### src/rtl/serial_pkg.sv
// Shared constants for the serial link (RX and TX paths): baud divisor helper,
// receiver FSM state encoding and bit positions inside the 32-bit status word.
package serial_pkg;

    typedef enum logic [2:0] {
        ST_IDLE,
        ST_START,
        ST_DATA,
        ST_PARITY,
        ST_STOP
    } rx_state_t;

    localparam int unsigned QS_NOT_EMPTY  = 31;
    localparam int unsigned QS_OVERRUN    = 30;
    localparam int unsigned QS_FRAME_ERR  = 29;
    localparam int unsigned QS_PARITY_ERR = 28;
    localparam int unsigned QS_COUNT_LSB  = 8;
    localparam int unsigned QS_HEAD_LSB   = 0;

    // Clock cycles per serial bit; callers keep the ratio integral and >= 4.
    function automatic int unsigned clks_per_bit(input int unsigned clk_hz,
                                                 input int unsigned baud);
        return clk_hz / baud;
    endfunction

endpackage

### src/rtl/serial_rx_port_if.sv
// Datapath-side bundle of the serial receive port: line input, pop/clear
// strobes and the status/data word.
interface serial_rx_port_if;
    logic        rx;
    logic        rd;
    logic        clr;
    logic [31:0] qS;

    modport master (output rx, output rd, output clr, input qS);
    modport slave  (input rx, input rd, input clr, output qS);
endinterface

### src/rtl/serial_rx_fifo.sv
// Synchronous byte FIFO for the serial receiver. A push on a full FIFO is
// accepted only when a pop happens in the same cycle; a pop on empty is ignored.
module serial_rx_fifo #(
    parameter  int unsigned DEPTH = 4,
    localparam int unsigned AW    = $clog2(DEPTH),
    localparam int unsigned CW    = AW + 1
) (
    input  logic          clk,
    input  logic          reset,
    input  logic          push,
    input  logic          pop,
    input  logic [7:0]    din,
    output logic          full,
    output logic          empty,
    output logic [CW-1:0] count,
    output logic [7:0]    head
);

    logic [7:0]    mem [DEPTH];
    logic [AW-1:0] wr_ptr;
    logic [AW-1:0] rd_ptr;
    logic          push_ok;
    logic          pop_ok;

    // Qualify strobes against the current occupancy.
    always_comb begin
        full    = (count == CW'(DEPTH));
        empty   = (count == '0);
        pop_ok  = pop && !empty;
        push_ok = push && (!full || pop_ok);
        head    = mem[rd_ptr];
    end

    // Pointer and occupancy bookkeeping; pointers wrap modulo DEPTH.
    always_ff @(posedge clk or negedge reset) begin
        if (!reset) begin
            wr_ptr <= '0;
            rd_ptr <= '0;
            count  <= '0;
        end else begin
            if (push_ok) wr_ptr <= wr_ptr + AW'(1);
            if (pop_ok)  rd_ptr <= rd_ptr + AW'(1);
            case ({push_ok, pop_ok})
                2'b10:   count <= count + CW'(1);
                2'b01:   count <= count - CW'(1);
                default: count <= count;
            endcase
        end
    end

    // Storage array; contents are don't-care until written.
    always_ff @(posedge clk) begin
        if (push_ok) mem[wr_ptr] <= din;
    end

endmodule

### src/rtl/serial_rx_port.sv
// Serial receive port: 2-flop rx synchronizer, baud counter, frame FSM,
// byte FIFO and status/data word.
// Optional macro SERIAL_RX_PARITY_EN selects 8E1 framing (default 8N1).
module serial_rx_port
    import serial_pkg::*;
#(
    parameter int unsigned CLK_HZ     = 50_000_000,
    parameter int unsigned BAUD       = 9600,
    parameter int unsigned FIFO_DEPTH = 4
) (
    input  logic             clk,
    input  logic             reset,
    serial_rx_port_if.slave  bus
);

    localparam int unsigned CPB  = clks_per_bit(CLK_HZ, BAUD);
    localparam int unsigned HALF = CPB / 2;
    localparam int unsigned BCW  = $clog2(CPB);
    localparam int unsigned CW   = $clog2(FIFO_DEPTH) + 1;

    logic            rx_s1;
    logic            rx_s2;
    logic            rx_prev;
    rx_state_t       state;
    logic [BCW-1:0]  cnt;
    logic [2:0]      bit_cnt;
    logic [7:0]      shreg;
    logic            bit_tick;
    logic            stop_sample;
    logic            push;
    logic            frame_set;
    logic            par_set;
    logic            ovr_set;
    logic            ovr_flag;
    logic            frm_flag;
    logic            par_flag;
    logic            full;
    logic            empty;
    logic [CW-1:0]   count;
    logic [7:0]      head;
    logic [31:0]     qs;
`ifdef SERIAL_RX_PARITY_EN
    logic            par_bad;
`endif

    // Bring rx into the clock domain; presets keep an idle-high line quiet.
    always_ff @(posedge clk or negedge reset) begin
        if (!reset) begin
            rx_s1   <= 1'b1;
            rx_s2   <= 1'b1;
            rx_prev <= 1'b1;
        end else begin
            rx_s1   <= bus.rx;
            rx_s2   <= rx_s1;
            rx_prev <= rx_s2;
        end
    end

    // Stop-sample strobes are decoded from FSM state so the byte lands in the
    // FIFO on the stop-sample edge itself (qS shows it the following cycle).
    always_comb begin
        bit_tick    = (cnt == BCW'(CPB - 1));
        stop_sample = (state == ST_STOP) && bit_tick;
        frame_set   = stop_sample && !rx_s2;
`ifdef SERIAL_RX_PARITY_EN
        push        = stop_sample && rx_s2 && !par_bad;
        par_set     = stop_sample && rx_s2 && par_bad;
`else
        push        = stop_sample && rx_s2;
        par_set     = 1'b0;
`endif
        ovr_set     = push && full && !bus.rd;
    end

    // Frame FSM: start detect, mid-bit sampling, LSB-first shift, stop check.
    always_ff @(posedge clk or negedge reset) begin
        if (!reset) begin
            state   <= ST_IDLE;
            cnt     <= '0;
            bit_cnt <= '0;
            shreg   <= '0;
`ifdef SERIAL_RX_PARITY_EN
            par_bad <= 1'b0;
`endif
        end else begin
            case (state)
                ST_IDLE: begin
                    if (rx_prev && !rx_s2) begin
                        state   <= ST_START;
                        cnt     <= '0;
                        bit_cnt <= '0;
                    end
                end
                ST_START: begin
                    if (cnt == BCW'(HALF - 1)) begin
                        cnt   <= '0;
                        state <= rx_s2 ? ST_IDLE : ST_DATA;
                    end else begin
                        cnt <= cnt + BCW'(1);
                    end
                end
                ST_DATA: begin
                    if (bit_tick) begin
                        cnt     <= '0;
                        shreg   <= {rx_s2, shreg[7:1]};
                        bit_cnt <= bit_cnt + 3'd1;
                        if (bit_cnt == 3'd7) begin
`ifdef SERIAL_RX_PARITY_EN
                            state <= ST_PARITY;
`else
                            state <= ST_STOP;
`endif
                        end
                    end else begin
                        cnt <= cnt + BCW'(1);
                    end
                end
`ifdef SERIAL_RX_PARITY_EN
                ST_PARITY: begin
                    if (bit_tick) begin
                        cnt     <= '0;
                        par_bad <= (^shreg) ^ rx_s2;
                        state   <= ST_STOP;
                    end else begin
                        cnt <= cnt + BCW'(1);
                    end
                end
`endif
                ST_STOP: begin
                    if (bit_tick) begin
                        cnt   <= '0;
                        state <= ST_IDLE;
                    end else begin
                        cnt <= cnt + BCW'(1);
                    end
                end
                default: begin
                    state <= ST_IDLE;
                    cnt   <= '0;
                end
            endcase
        end
    end

    // Sticky error flags; a new error in the same cycle as clr wins.
    always_ff @(posedge clk or negedge reset) begin
        if (!reset) begin
            ovr_flag <= 1'b0;
            frm_flag <= 1'b0;
            par_flag <= 1'b0;
        end else begin
            ovr_flag <= ovr_set   || (ovr_flag && !bus.clr);
            frm_flag <= frame_set || (frm_flag && !bus.clr);
            par_flag <= par_set   || (par_flag && !bus.clr);
        end
    end

    serial_rx_fifo #(.DEPTH(FIFO_DEPTH)) u_fifo (
        .clk   (clk),
        .reset (reset),
        .push  (push),
        .pop   (bus.rd),
        .din   (shreg),
        .full  (full),
        .empty (empty),
        .count (count),
        .head  (head)
    );

    // Assemble the status/data word.
    always_comb begin
        qs                          = '0;
        qs[QS_NOT_EMPTY]            = !empty;
        qs[QS_OVERRUN]              = ovr_flag;
        qs[QS_FRAME_ERR]            = frm_flag;
        qs[QS_PARITY_ERR]           = par_flag;
        qs[QS_COUNT_LSB +: CW]      = count;
        qs[QS_HEAD_LSB +: 8]        = empty ? 8'h00 : head;
    end

    assign bus.qS = qs;

endmodule

### src/flat_wrapper.sv
// flat-port wrapper written by rule: the top's interface ports become plain ports
module serial_rx_port_flat import serial_pkg::*;
#(
    parameter int unsigned CLK_HZ     = 50_000_000,
    parameter int unsigned BAUD       = 9600,
    parameter int unsigned FIFO_DEPTH = 4
)
  (clk, reset, bus_rx, bus_rd, bus_clr, bus_qS);
  serial_rx_port_if bus_i ();
  input  logic clk;
  input  logic reset;
  input wire logic [$bits(bus_i.rx)-1:0] bus_rx;
  input wire logic [$bits(bus_i.rd)-1:0] bus_rd;
  input wire logic [$bits(bus_i.clr)-1:0] bus_clr;
  output wire logic [$bits(bus_i.qS)-1:0] bus_qS;
  assign bus_i.rx = bus_rx;
  assign bus_i.rd = bus_rd;
  assign bus_i.clr = bus_clr;
  assign bus_qS = bus_i.qS;
  serial_rx_port #(.CLK_HZ(CLK_HZ), .BAUD(BAUD), .FIFO_DEPTH(FIFO_DEPTH)) u_core (.clk(clk), .reset(reset), .bus(bus_i));
endmodule
### config.mk
export PLATFORM = ihp-sg13g2
export DESIGN_NAME = serial_rx_port_flat
export DESIGN_NICKNAME = d
export VERILOG_FILES = /design/src/rtl/serial_pkg.sv /design/src/rtl/serial_rx_port_if.sv /design/src/rtl/serial_rx_fifo.sv /design/src/rtl/serial_rx_port.sv /design/src/flat_wrapper.sv
export SDC_FILE = /design/constraint.sdc
export NUM_CORES = 1
export LEC_CHECK = 0
export ABC_AREA = 1
export BUFFER_PORTS_ARGS = -buffer_cell sg13g2_buf_2
export CAP_MARGIN = 20
export CORE_ASPECT_RATIO = 0.9
export CORE_MARGIN = 20
export CORE_UTILIZATION = 55
export CTS_CLUSTER_DIAMETER = 50
export CTS_CLUSTER_SIZE = 5
export DETAILED_ROUTE_END_ITERATION = 16
export GPL_ROUTABILITY_DRIVEN = 0
export PLACE_DENSITY_LB_ADDON = 0.05
export SYNTH_ARGS = -nofsm -noshare
export SYNTH_HDL_FRONTEND = slang
export SYNTH_HIERARCHICAL = 1
export SYNTH_SLANG_ARGS = --single-unit
### constraint.sdc
create_clock -name clk -period 1.7 [get_ports clk]
set_input_delay 0.255 -clock clk [delete_from_list [all_inputs] [get_ports clk]]
set_output_delay 0.255 -clock clk [all_outputs]
set_load 0.02 [all_outputs]
==> impl_summary.md, run 1 <==
Setup path
Tracing the worst setup path back leads to its startpoint at u_core/u_fifo/count[0]$_DFFE_PN0P_. Walking the worst path, the cells encountered are inv_1, nand2_1, nor2_1, buf_1, nor2b_1, buf_2. The cell type of the slowest stage on the worst timing path is sg13g2_buf_1. The launch instance of the worst register-to-register path is u_core/cnt[0]$_DFFE_PN0P_. The largest fanout on the critical path is 8. In this run the worst setup path terminates at bus_qS[4]. The critical path's largest stage delay is 250 ps. The number of cells on the worst reg-to-reg path is 9. At the worst endpoint, the arrival time is 1260 ps. The data required time of the critical path is 1440 ps. The destination of the worst register-to-register timing path is u_core/u_fifo/mem[2][3]$_DFFE_PP_. Across all register-to-register paths, the minimum setup slack is 210 ps. The type of element capturing the critical path is an output pin. The worst setup path is of the flip-flop to output pin kind. STA classifies the critical path startpoint as a flip-flop.

Drt
The number of DRC violations after detailed routing is 0. For this block, the initial DRC count from the detailed router was 128. The detailed-routing iteration count for the pre-antenna-repair pass is 4. The via count normalized by instance count is 5.57.

Dividing the detail-routed wire length by the instance count gives between 20 and 25 um. The routed design has 10500 um of wire. The remaining number of nets flagged by the antenna check after routing is 0. The detailed router placed 2790 vias in this run.

Clocking
The clock root buffer master is sg13g2_buf_4. Once the clock tree was built, the setup fixing pass inserted 0 buffers. In this run, CTS created clock tree buffers numbering 17. After clock tree synthesis, the clock-pin slew on the worst setup and hold paths is 30 ps. CTS saw 72 sinks. The CTS tree is built. At the later pin of the worst-skew pair, clock insertion delay measures ~340 ps. The CTS H-tree depth is 4. The maximum buffer depth of the clock tree is 2.

Floorplanning
The die outline area is approximately 0.022 mm2. The horizontal die dimension is 155 um. The vertical die dimension is 143 um. Row generation in the floorplan step produced 26 rows. The floorplan step defined a core boundary enclosing 0.0112 mm2. Once the floorplan was initialized, standard cells occupied 58.1% of the core. The number of tapcells is 0. 37 I/O pins were placed.

Pwr
Combinational logic burns 20.7% of the power. In this run switching power makes up 24.6% of total power. The portion of total power attributed to sequential cells is 54.2%.

In this run the power density over the cells is ~640 mW/mm2. The analysis attributes to cell leakage a power of 276 nW. The proportion of power drawn by the clock network is 25.1%. The total power of the final layout is roughly 4.7 mW. Cell internal power was estimated by the tool at ~3.5 mW. VDD sags by at most 0.0271 V. The net switching power is 1.16 mW.

Finish
Across the whole layout, storage elements account for 0.00353 mm2. For this run, the post-layout net count is 500. The area used by multi-input combinational logic is 0.00237 mm2. The fraction of final layout cells sized beyond drive strength 1 is 11.8%. The layout has 578 filler cells. The total inserted antenna cells is 0. Cells fill 65.4% of the core in the end. The synthesis-to-layout area growth is 12.7%.

Global route
The via count of the first global-routing pass is 2833. The number of antenna violations at the first check in global routing is 0. The first global-routing pass estimated 16900 um of wire. The global-route total usage across every layer is 6.83%. For this run the aggregate overflow at the end of global routing stands at 0. The largest net degree at the start of global routing is 17.

Timing
The relative slew slack is 89.5%. On the final layout, the worst hold slack is between 50 and 60 ps. Setup repair after global routing left no endpoint under its margin. After layout, the minimum clock period comes to 1520 ps.

The max-fanout violation count is 1. Based on the critical path, the design can be clocked at up to 0.658 GHz. The total negative setup slack is 0 ps. The final cycle utilization of the critical path is 89.4%. Setup violations remaining at the end of the flow were counted as 0.

For the pin with the worst max-slew slack, the measured transition is 264 ps. The final-report hold violation count is 0. The final number of max-transition violations was 0. The setup skew after layout is 7.08 ps.

Synthesis
The number of synthesized register bits is 72. Sorting the synthesized cells by how often they occur yields 75 x sg13g2_nand2_1, 72 x sg13g2_dfrbpq_1, 44 x sg13g2_inv_1. For this run, the number of Yosys warnings is 5.

The area fraction of the dominant cell type after synthesis is 54.1%. The number of instances in the synthesized netlist is 415. Each instance of the synthesized netlist takes up on average 15.7 um2.

Of all cell types, the one taking the most synthesized area is sg13g2_dfrbpq_1. The synthesized area is 0.00652 mm2. The dominant synthesized flop cell is sg13g2_dfrbpq_1. The proportion of synthesized chip area in sequential cells is a little over half. The count of different cell masters after synthesis is 33. By area the synthesized netlist is led by sg13g2_dfrbpq_1 54%, sg13g2_nand2_1 8.3%, sg13g2_o21ai_1 5.6%.

The most common cell in the synthesized netlist is sg13g2_nand2_1.

Hold path
The instance count along the most critical hold path is 2. The path class of the tightest hold or removal check is primary input to flip-flop.

Place
The half-perimeter wire length after detailed placement is 8040 um. The number of buffers inserted by port buffering is 19.

Run
Across the run, the number of max-cap violations was 0.

Status
The run finished, with violations left. The checks that failed: fanout limit.
## area by class of cell
cell class / instances / area share, %
inverter: 46 / 3.63
clock buffer: 17 / 5.33
multi-input combinational: 262 / 32.3
clock inverter: 8 / 0.593
tie: 49 / 4.84
timing repair buffer: 47 / 5.31
sequential: 72 / 48.0
## layout by cell type, fill, tap and decap left out, types with 2 or more instances in the layout
master	instances
sg13g2_nand3_1	20
sg13g2_nand2b_1	4
sg13g2_buf_1	24
sg13g2_nand2_1	75
sg13g2_buf_2	22
sg13g2_nor2b_2	4
sg13g2_a21oi_1	24
sg13g2_o21ai_1	40
sg13g2_tielo	17
sg13g2_nor2_2	3
sg13g2_mux2_1	5
sg13g2_buf_8	16
sg13g2_nor3_1	16
sg13g2_nor3_2	3
sg13g2_nor2b_1	13
sg13g2_dfrbpq_1	72
sg13g2_tiehi	32
sg13g2_inv_2	2
sg13g2_a22oi_1	8
sg13g2_nand2_2	6
sg13g2_inv_1	51
sg13g2_xnor2_1	7
sg13g2_and2_1	2
sg13g2_nor2_1	25
## metal layers
metal	GRT usage (%)	vias up	routed length, um
Metal5	0	-	0
Metal4	0	0	252
Metal3	11.4	63	4950
Metal2	16.5	1232	5260
Metal1	-	1495	-
## logic make-up after synthesis
| family | after synthesis | share of synthesized area (%) |
|---|---|---|
| and+or+nand+nor | 176 | 22.7 |
| buffers and inverters | 79 | 9.38 |
| AOI/OAI and AO/OA | 73 | 10.5 |
| DFF | 72 | 54.1 |
| xor gates and xnor gates | 8 | 1.78 |
| muxes | 5 | 1.39 |
| other | 2 | 0.223 |
## per-stage QoR
step / instance area, um2 / setup WS (ps) / std cells
6_report: 7350 / 181 / 501
5_1_grt: 7350 / 35.9 / 501
4_1_cts: 7320 / 51.0 / 500
3_5_place_dp: 6880 / 117 / 475
3_3_place_gp: 6880 / 221 / 475
2_1_floorplan: 6860 / 339 / 462
## what timing repair did
item / 4_1_cts / 5_1_grt
resized for setup: 0 / 4
endpoints found under the hold margin: 0 / 1
hold buffers: 0 / 1
endpoints found under the setup margin: 0 / 20
## power by group through the flow
stage	clock (mW)	combinational [mW]	sequential [mW]
CTS	1.21	0.976	2.54
floorplan	0	0.690	2.55
detailed placement	0	0.972	2.57
global placement	0	0.969	2.56
finish	1.18	0.971	2.55
global route	1.27	1.09	2.56
## worst max-delay path: cells and delay by family (launching register included)
family	cells	cell delay, ps
buffers and inverters	3	410
flip-flops	1	230
AND/OR/NAND/NOR	3	300
## state kept, by name, indices dropped and copies added (netlist names)
name                  flops
u_core/bit_cnt            3
u_core/u_fifo/mem        32
u_core/u_fifo/rd_ptr      2
u_core/cnt               13
u_core/rx_prev            1
u_core/par_flag           1
u_core/ovr_flag           1
u_core/shreg              8
u_core/u_fifo/count       3
u_core/rx_s1              1
u_core/frm_flag           1
u_core/rx_s2              1
u_core/state              3
u_core/u_fifo/wr_ptr      2
## worst min path at each step
stage,from,end
floorplan,u_core/rx_s1$_DFF_PN1_,u_core/rx_s2$_DFF_PN1_
global placement,u_core/rx_s1$_DFF_PN1_,u_core/rx_s2$_DFF_PN1_
detailed placement,u_core/rx_s1$_DFF_PN1_,u_core/rx_s2$_DFF_PN1_
CTS,bus_rx,u_core/rx_s1$_DFF_PN1_
global route,bus_clr,u_core/par_flag$_DFF_PN0_
finish,bus_clr,u_core/par_flag$_DFF_PN0_
(Power assumes the default switching activity.)
==> run 2: changes to the inputs <==
--- a/config.mk
+++ b/config.mk
@@ -5,7 +5,6 @@
 export SDC_FILE = /design/constraint.sdc
 export NUM_CORES = 1
 export LEC_CHECK = 0
-export ABC_AREA = 1
 export BUFFER_PORTS_ARGS = -buffer_cell sg13g2_buf_2
 export CAP_MARGIN = 20
 export CORE_ASPECT_RATIO = 0.9
==> run 2 against run 1 <==
Effect of this change:
- the flow still finishes with violations (fanout limit)
- register-to-register slack worse by 100 ps
- setup slack worse by 71 ps
- first-iteration DRC count is 13% higher
- area after synthesis is 0.28% higher
- non-clock buffer count is 5 lower
- sequential power is 3% lower
- worst hold slack worse by 29 ps
- combinational power is 37% lower
- die area is 0.20% higher
- design area is 0.47% higher
- cell count is 20% lower
- critical path type is now flip-flop to flip-flop
- largest cell class unchanged
==> impl_summary.md, run 2 <==
Run
The number of maximum-capacitance constraint violations is 0.

Status
The final reports fail on fanout limit. The flow ran to the end, but the final reports show violations.

Setup path
The worst setup path is captured at a flip-flop. The arrival time of the worst setup path is 1800 ps. The number of cells on the worst reg-to-reg path is 8. The worst setup path is launched from a flip-flop. For the worst setup path, the data required time is 1910 ps.

The critical path is of the flip-flop to flip-flop type. The largest fanout on the critical path is 8. Across all register-to-register paths, the minimum setup slack is between 100 and 150 ps.

Drt
After the first detailed-routing iteration, the DRC count stood at 145. The Metal3 wire length is between 4000 and 5000 um. The number of DRC violations after detailed routing is 0. The number of vias after detailed routing is 2371. After detailed routing, the Metal4 layer carries 153 um of wire. Before antenna repair, the detailed router went through 4 iterations. The remaining number of nets flagged by the antenna check after routing is 0. The final wirelength is 9930 um.

The via count normalized by instance count is 5.88. The detail-routed net length per standard cell is 24.6 um. For this block, wires on Metal2 add up to 5610 um.

Place
During placement, the flow inserted port buffers numbering 19. The worst setup timing slack at the placement stage is 32.5 ps. After legalization and detailed placement, the total HPWL measured 7340 um.

Synthesis
In this run the mean area of a mapped cell was 20.3 um2. The number of synthesized register bits is 72. The commonest cells after synthesis are 72 x sg13g2_dfrbpq_1, 43 x sg13g2_mux2_1, 26 x sg13g2_buf_1. The number of warnings issued by yosys is 5. Of all cell types, the one taking the most synthesized area is sg13g2_dfrbpq_1. The synthesized area is between 0.006 and 0.007 mm2. Ranked by total cell area, the synthesized netlist is headed by sg13g2_dfrbpq_1 54%, sg13g2_mux2_1 12%, sg13g2_mux4_1 4.7%. Of the synthesized area, sequential elements account for 54.0%. The number of different library cells used by synthesis comes to 39. The dominant synthesized flop cell is sg13g2_dfrbpq_1. The most common cell in the synthesized netlist is sg13g2_dfrbpq_1. The synthesized design devotes to its leading area cell type roughly 54% of total area. Synthesis handed over a netlist of approximately 320 instances.

Timing
For the pin with the worst max-slew slack, the measured transition is 301 ps. Dividing the final minimum period by the clock period gives 93.5%. The relative slew slack is 88.0%. The final-report hold violation count is 0. The max-fanout violation count was 1. The timing-limited maximum frequency is 0.629 GHz. In the post-route analysis, the smallest setup slack over all paths is between 100 and 150 ps.

The setup skew after layout is 2.74 ps. The minimum period implied by the final worst setup slack is 1590 ps. The final number of max-transition violations is 0. The final-report setup violation count is 0.

Clocking
Clock-pin slew was measured on the worst setup and hold paths at approximately 30 ps. The clock root buffer master is sg13g2_buf_4. The insertion delay of the later-clocked pin in the worst-skew pair is between 300 and 400 ps. The count of clock tree sinks is 72. The CTS H-tree depth is 4. The number of clock buffers inserted by TritonCTS is 17. The CTS tree is built. No sink is reached through more buffers than the 2 on the longest clock path.

Floorplanning
The die covers 0.0222 mm2. The floorplan step set the die width to 155 um. The floorplan step defined a core boundary enclosing 0.0113 mm2. The number of tapcells is 0. Once the floorplan was initialized, standard cells occupied just under 60% of the core. 37 I/O pins were placed. The vertical die dimension is roughly 140 um. The number of core rows is 26.

Finish
In the layout the commonest cells are 72 x sg13g2_dfrbpq_1, 43 x sg13g2_mux2_1, 32 x sg13g2_tiehi, 23 x sg13g2_buf_2, 21 x sg13g2_nor2_1. Counting the fill cells in the layout gives 527. The most flop-heavy register is u_core/u_fifo/mem.

Of the cells placed in the final design, the portion with a size suffix greater than 1 is 12.9%. For this run, the post-layout net count is 402. The register with the most flip-flops in the layout has 32 of them. The synthesis-to-layout area growth is 12.9%. The most common library cell in the layout ignoring fill and taps is sg13g2_dfrbpq_1. In the final layout, the registers with the most flip-flops are u_core/u_fifo/mem (32), u_core/cnt (13), u_core/shreg (8). The repair_antennas step left the layout with diodes totalling 0.

Global route
After global routing the overflow that remains totals 0. The first-pass GRT wire length is approximately 16000 um. The via count of the first global-routing pass came to around 2500. The largest net degree at the start of global routing is 17. The number of antenna violations at the first check in global routing is 0.

The global-route total usage across every layer is between 6 and 7%.

Pwr
IR analysis of the VDD net gives a maximum drop of 0.00575 V. The static power due to leakage is 288 nW. Summing internal, switching and leakage power gives between 4 and 5 mW. In this run the power density over the cells is 579 mW/mm2.

Hold path
The class of the most critical hold timing path is primary input to flip-flop. The instance count along the most critical hold path is 2.
## run 2: critical path: stages, from the launching register on
cell and delay (ps):
sg13g2_dfrbpq_1 250, sg13g2_nand4_1 180, sg13g2_nor3_2 150, sg13g2_nand2_2 70, sg13g2_nor3_1 150, sg13g2_nand2_1 100, sg13g2_a21oi_2 100, sg13g2_and2_1 250
sg13g2_mux2_1 210
## run 2: through the flow
| step | utilization (%) | hold WS, ps | cells | TNS [ps] | instance area [um2] |
|---|---|---|---|---|---|
| 6_report | 65.5 | 27.5 | 403 | 0 | 7380 |
| 5_1_grt | 65.5 | 2.12 | 403 | -0.627 | 7380 |
| 4_1_cts | 65.2 | 19.0 | 401 | 0 | 7350 |
| 3_5_place_dp | 61.3 | 185 | 376 | 0 | 6910 |
| 3_3_place_gp | 61.3 | 184 | 376 | 0 | 6910 |
| 2_1_floorplan | - | 184 | 369 | 0 | 6880 |
## run 2: what timing repair did
| item | 4_1_cts | 5_1_grt |
|---|---|---|
| gates resized for setup | 0 | 2 |
| setup endpoints to repair | 0 | 19 |
| setup buffers | 0 | 2 |
| hold buffers | 0 | 0 |
## run 2: worst paths after layout
path	from	end
setup / recovery	u_core/cnt[0]$_DFFE_PN0P_	u_core/u_fifo/mem[3][2]$_DFFE_PP_
hold / removal	bus_rx	u_core/rx_s1$_DFF_PN1_
setup reg to reg	u_core/cnt[0]$_DFFE_PN0P_	u_core/u_fifo/mem[3][2]$_DFFE_PP_
hold reg to reg	u_core/rx_s1$_DFF_PN1_	u_core/rx_s2$_DFF_PN1_
max in group asynchronous	reset	u_core/u_fifo/count[2]$_DFFE_PN0P_
min in group asynchronous	reset	u_core/cnt[7]$_DFFE_PN0P_
## run 2: area by class of cell
class / instances / area [um2] / share of cell area, %
timing repair buffer: 42 / 370 / 5.01
clock buffer: 17 / 392 / 5.31
inverter: 9 / 49.0 / 0.664
tie: 49 / 356 / 4.82
clock inverter: 8 / 43.5 / 0.590
sequential: 72 / 3530 / 47.8
multi-input combinational: 206 / 2650 / 35.8
## run 2: power breakdown
| part | switching, mW | total [mW] | internal [mW] |
|---|---|---|---|
| clock network | 0.456 | 1.18 | 0.722 |
| registers | 0.0850 | 2.48 | 2.40 |
| logic | 0.281 | 0.611 | 0.330 |
| total | 0.821 | 4.27 | 3.45 |
## run 2: metal layers
layer / share of wire, % / GRT usage [%] / up-vias
Metal1: - / - / 1268
Metal2: 57 / 16.7 / 1077
Metal3: 42 / 9.70 / 26
Metal4: 1.5 / 0.107 / 0
Metal5: 0 / 0 / -
## run 2: kinds of logic (layout without fill, tap and decap cells)
kind of cell	Yosys count	count (layout)	synth area share, %
simple gates	111	111	15.7
xor+xnor	16	16	3.55
buf+inv	42	76	5.36
other cells	2	49	0.222
compound gates	27	27	4.36
flops	72	72	54.0
mux	52	52	16.9
==> run 3: changes to the inputs <==
--- a/config.mk
+++ b/config.mk
@@ -9,12 +9,13 @@
 export CAP_MARGIN = 20
 export CORE_ASPECT_RATIO = 0.9
 export CORE_MARGIN = 20
-export CORE_UTILIZATION = 55
+export CORE_UTILIZATION = 35
 export CTS_CLUSTER_DIAMETER = 50
 export CTS_CLUSTER_SIZE = 5
 export DETAILED_ROUTE_END_ITERATION = 16
 export GPL_ROUTABILITY_DRIVEN = 0
 export PLACE_DENSITY_LB_ADDON = 0.05
+export REMOVE_ABC_BUFFERS = 1
 export SYNTH_ARGS = -nofsm -noshare
 export SYNTH_HDL_FRONTEND = slang
 export SYNTH_HIERARCHICAL = 1
==> run 3 against run 2 <==
Effect of this change:
- the flow still finishes with violations (fanout limit)
- combinational power up 4.9%
- sequential share of layout area down 2.4 points
- worst hold slack better by 48 ps
- non-clock buffer count up 4
==> impl_summary.md, run 3 (same netlist as run 2, synthesis figures left out) <==
Clocking
The CTS H-tree depth is 4. Counting along the longest clock path gives a buffer depth of 2. For this design, the CTS-stage hold fixing added 0 buffers.

The root buffer cell chosen for the clock tree is sg13g2_buf_8. The number of gates resized after CTS is 0. Buffers added to address setup during post-CTS repair amount to 0.

The clock net in this run drives a total of 72 sinks. After clock tree synthesis, the clock-pin slew on the worst setup and hold paths is 30 ps. The number of clock buffers inserted by TritonCTS is 17.

TritonCTS built the clock tree. Clock latency on the worst-skew pair, taken at its later pin, is 290 ps.

Timing
The final-report hold violation count is 0. The setup skew after layout is 11.5 ps. The relative slew slack is between 80% and 90%. The tightest hold path in the finished design has a slack of 75.7 ps.

After routing, the total negative slack on setup checks comes to 0 ps. At the pin with the least slew margin, the transition time is 324 ps. Derived from the worst setup path, the maximum achievable clock frequency is 0.651 GHz. Setup repair after global routing left no endpoint under its margin. The final number of max-transition violations was 0. The minimum period implied by the final worst setup slack is 1540 ps.

In the post-route analysis, the smallest setup slack over all paths is between 150 and 200 ps. Setup violations remaining at the end of the flow were counted as 0. The max-fanout violation count is 1. The final cycle utilization of the critical path is about nine tenths.

Global route
The number of antenna violations at the first check in global routing is 0. The largest net degree at the start of global routing is 17. The first global-routing pass estimated 17400 um of wire. In the global route stage, overall resource usage came out at 5.10%. The via count of the first global-routing pass was 2591. The residual overflow from global routing is 0.

Setup path
The arrival time of the worst setup path is 1710 ps. The number of cells on the worst reg-to-reg path is 9. The largest fanout on the critical path is 8. The worst register-to-register path begins at u_core/cnt[4]$_DFFE_PN0P_.

The type of element capturing the critical path is a flip-flop. The most critical setup path has its startpoint at u_core/cnt[4]$_DFFE_PN0P_. The worst setup path is of the flip-flop to flip-flop kind.

The data required time of the critical path is ~1900 ps. The nature of the critical path startpoint is a flip-flop.

Place
The number of buffers inserted by port buffering is 19. The placed instance area is 0.00697 mm2. The worst setup timing slack at the placement stage is around 71 ps. The half-perimeter wire length after detailed placement is 7850 um.

Floorplanning
The initialized floorplan defines 33 standard-cell rows. The top-level I/O count is 37. The initial standard-cell utilization of the core is 36.5%. The horizontal die dimension is 184 um. The die outline area is 0.0312 mm2. The die is 170 um tall. The flow inserted 0 tap cells. The floorplan step defined a core boundary enclosing 0.0179 mm2.

Finish
The largest registers in the layout are u_core/u_fifo/mem (32), u_core/cnt (13), u_core/shreg (8). The number of nets in the layout is about 400. The library cell used most frequently in the layout, excluding fill and tap cells, is sg13g2_dfrbpq_1.

The total inserted antenna cells is 0. The most flop-heavy register is u_core/u_fifo/mem. The register with the most flip-flops in the layout has 32 of them. Cells with a size suffix above 1 make up 13.5% of the layout. In the layout the commonest cells are 72 x sg13g2_dfrbpq_1, 43 x sg13g2_mux2_1, 32 x sg13g2_tiehi, 24 x sg13g2_buf_2, 21 x sg13g2_nor2_1. Once layout is done, the placed cells without fillers occupy a little under 0.008 mm2. The synthesis-to-layout area growth is 19.0%.

Drt
The number of vias after detailed routing is 2327. After detailed routing, the average wire length per cell comes to approximately 27 um. The final wirelength is 10900 um.

The number of DRC violations after detailed routing is 0. The detailed-routing iteration count for the pre-antenna-repair pass is 4. The remaining number of nets flagged by the antenna check after routing is 0. For this block, the initial DRC count from the detailed router was 92. The via count normalized by instance count is 5.72.

Status
The final reports fail on fanout limit. The flow ran to the end, but the final reports show violations.

Run
Across the run, the number of max-cap violations was 0.

Hold path
The worst hold path passes through 2 cells. The class of the most critical hold timing path is primary input to flip-flop. The startpoint of the most critical hold path is bus_rx.

Pwr
Power spread over the standard cell area amounts to 658 mW/mm2. The maximum resistive drop on vdd is 0.00723 V. The static power due to leakage is ~700 nW.
-- run 3: worst max-delay path, cell delays in order, from the launching register on --
cell	delay, ps
sg13g2_dfrbpq_1	210
sg13g2_nand4_1	180
sg13g2_nor3_2	150
sg13g2_nand2_2	80
sg13g2_nor3_2	140
sg13g2_nand2_1	90
sg13g2_a21oi_2	100
sg13g2_nor2b_2	120
sg13g2_buf_2	160
sg13g2_mux2_1	190
-- run 3: power breakdown --
group / internal (mW) / switching (mW) / total, mW
clock: 1.42 / 0.591 / 2.01
sequential: 2.40 / 0.0649 / 2.47
combinational: 0.335 / 0.306 / 0.641
total: 4.16 / 0.962 / 5.12
-- run 3: routing by layer --
metal	wire length, um	vias to the layer above	track usage [%]	share of wire, %
Metal1	-	1273	-	-
Metal2	4930	1048	10.7	45
Metal3	5950	6	9.76	54
Metal4	36	0	0	0.33
Metal5	0	-	0	0
-- run 3: worst paths after layout --
kind                                                  endpoint  slack (ps)
setup / recovery             u_core/u_fifo/mem[1][4]$_DFFE_PP_         160
hold / removal                          u_core/rx_s1$_DFF_PN1_          80
setup reg to reg             u_core/u_fifo/mem[1][4]$_DFFE_PP_         160
hold reg to reg                         u_core/rx_s2$_DFF_PN1_         200
max in group asynchronous            u_core/cnt[0]$_DFFE_PN0P_        1000
min in group asynchronous  u_core/u_fifo/wr_ptr[1]$_DFFE_PN0P_         200
-- run 3: per-stage QoR --
step                      utilization (%)  power (mW)  std cells
after global placement               38.9        3.13        382
after floorplan                         -        2.96        336
after CTS                            43.4        5.17        407
after detailed placement             38.9        3.13        382
final                                43.4        5.12        407
after global routing                 43.4        5.30        407
-- run 3: area by class of cell --
cell class | count | area (um2)
inverter | 9 | 49.0
timing repair buffer | 46 | 392
sequential | 72 | 3530
tie | 49 | 356
clock inverter | 8 | 43.5
multi-input combinational | 206 | 2660
fill | 1043 | 10100
clock buffer | 17 | 749
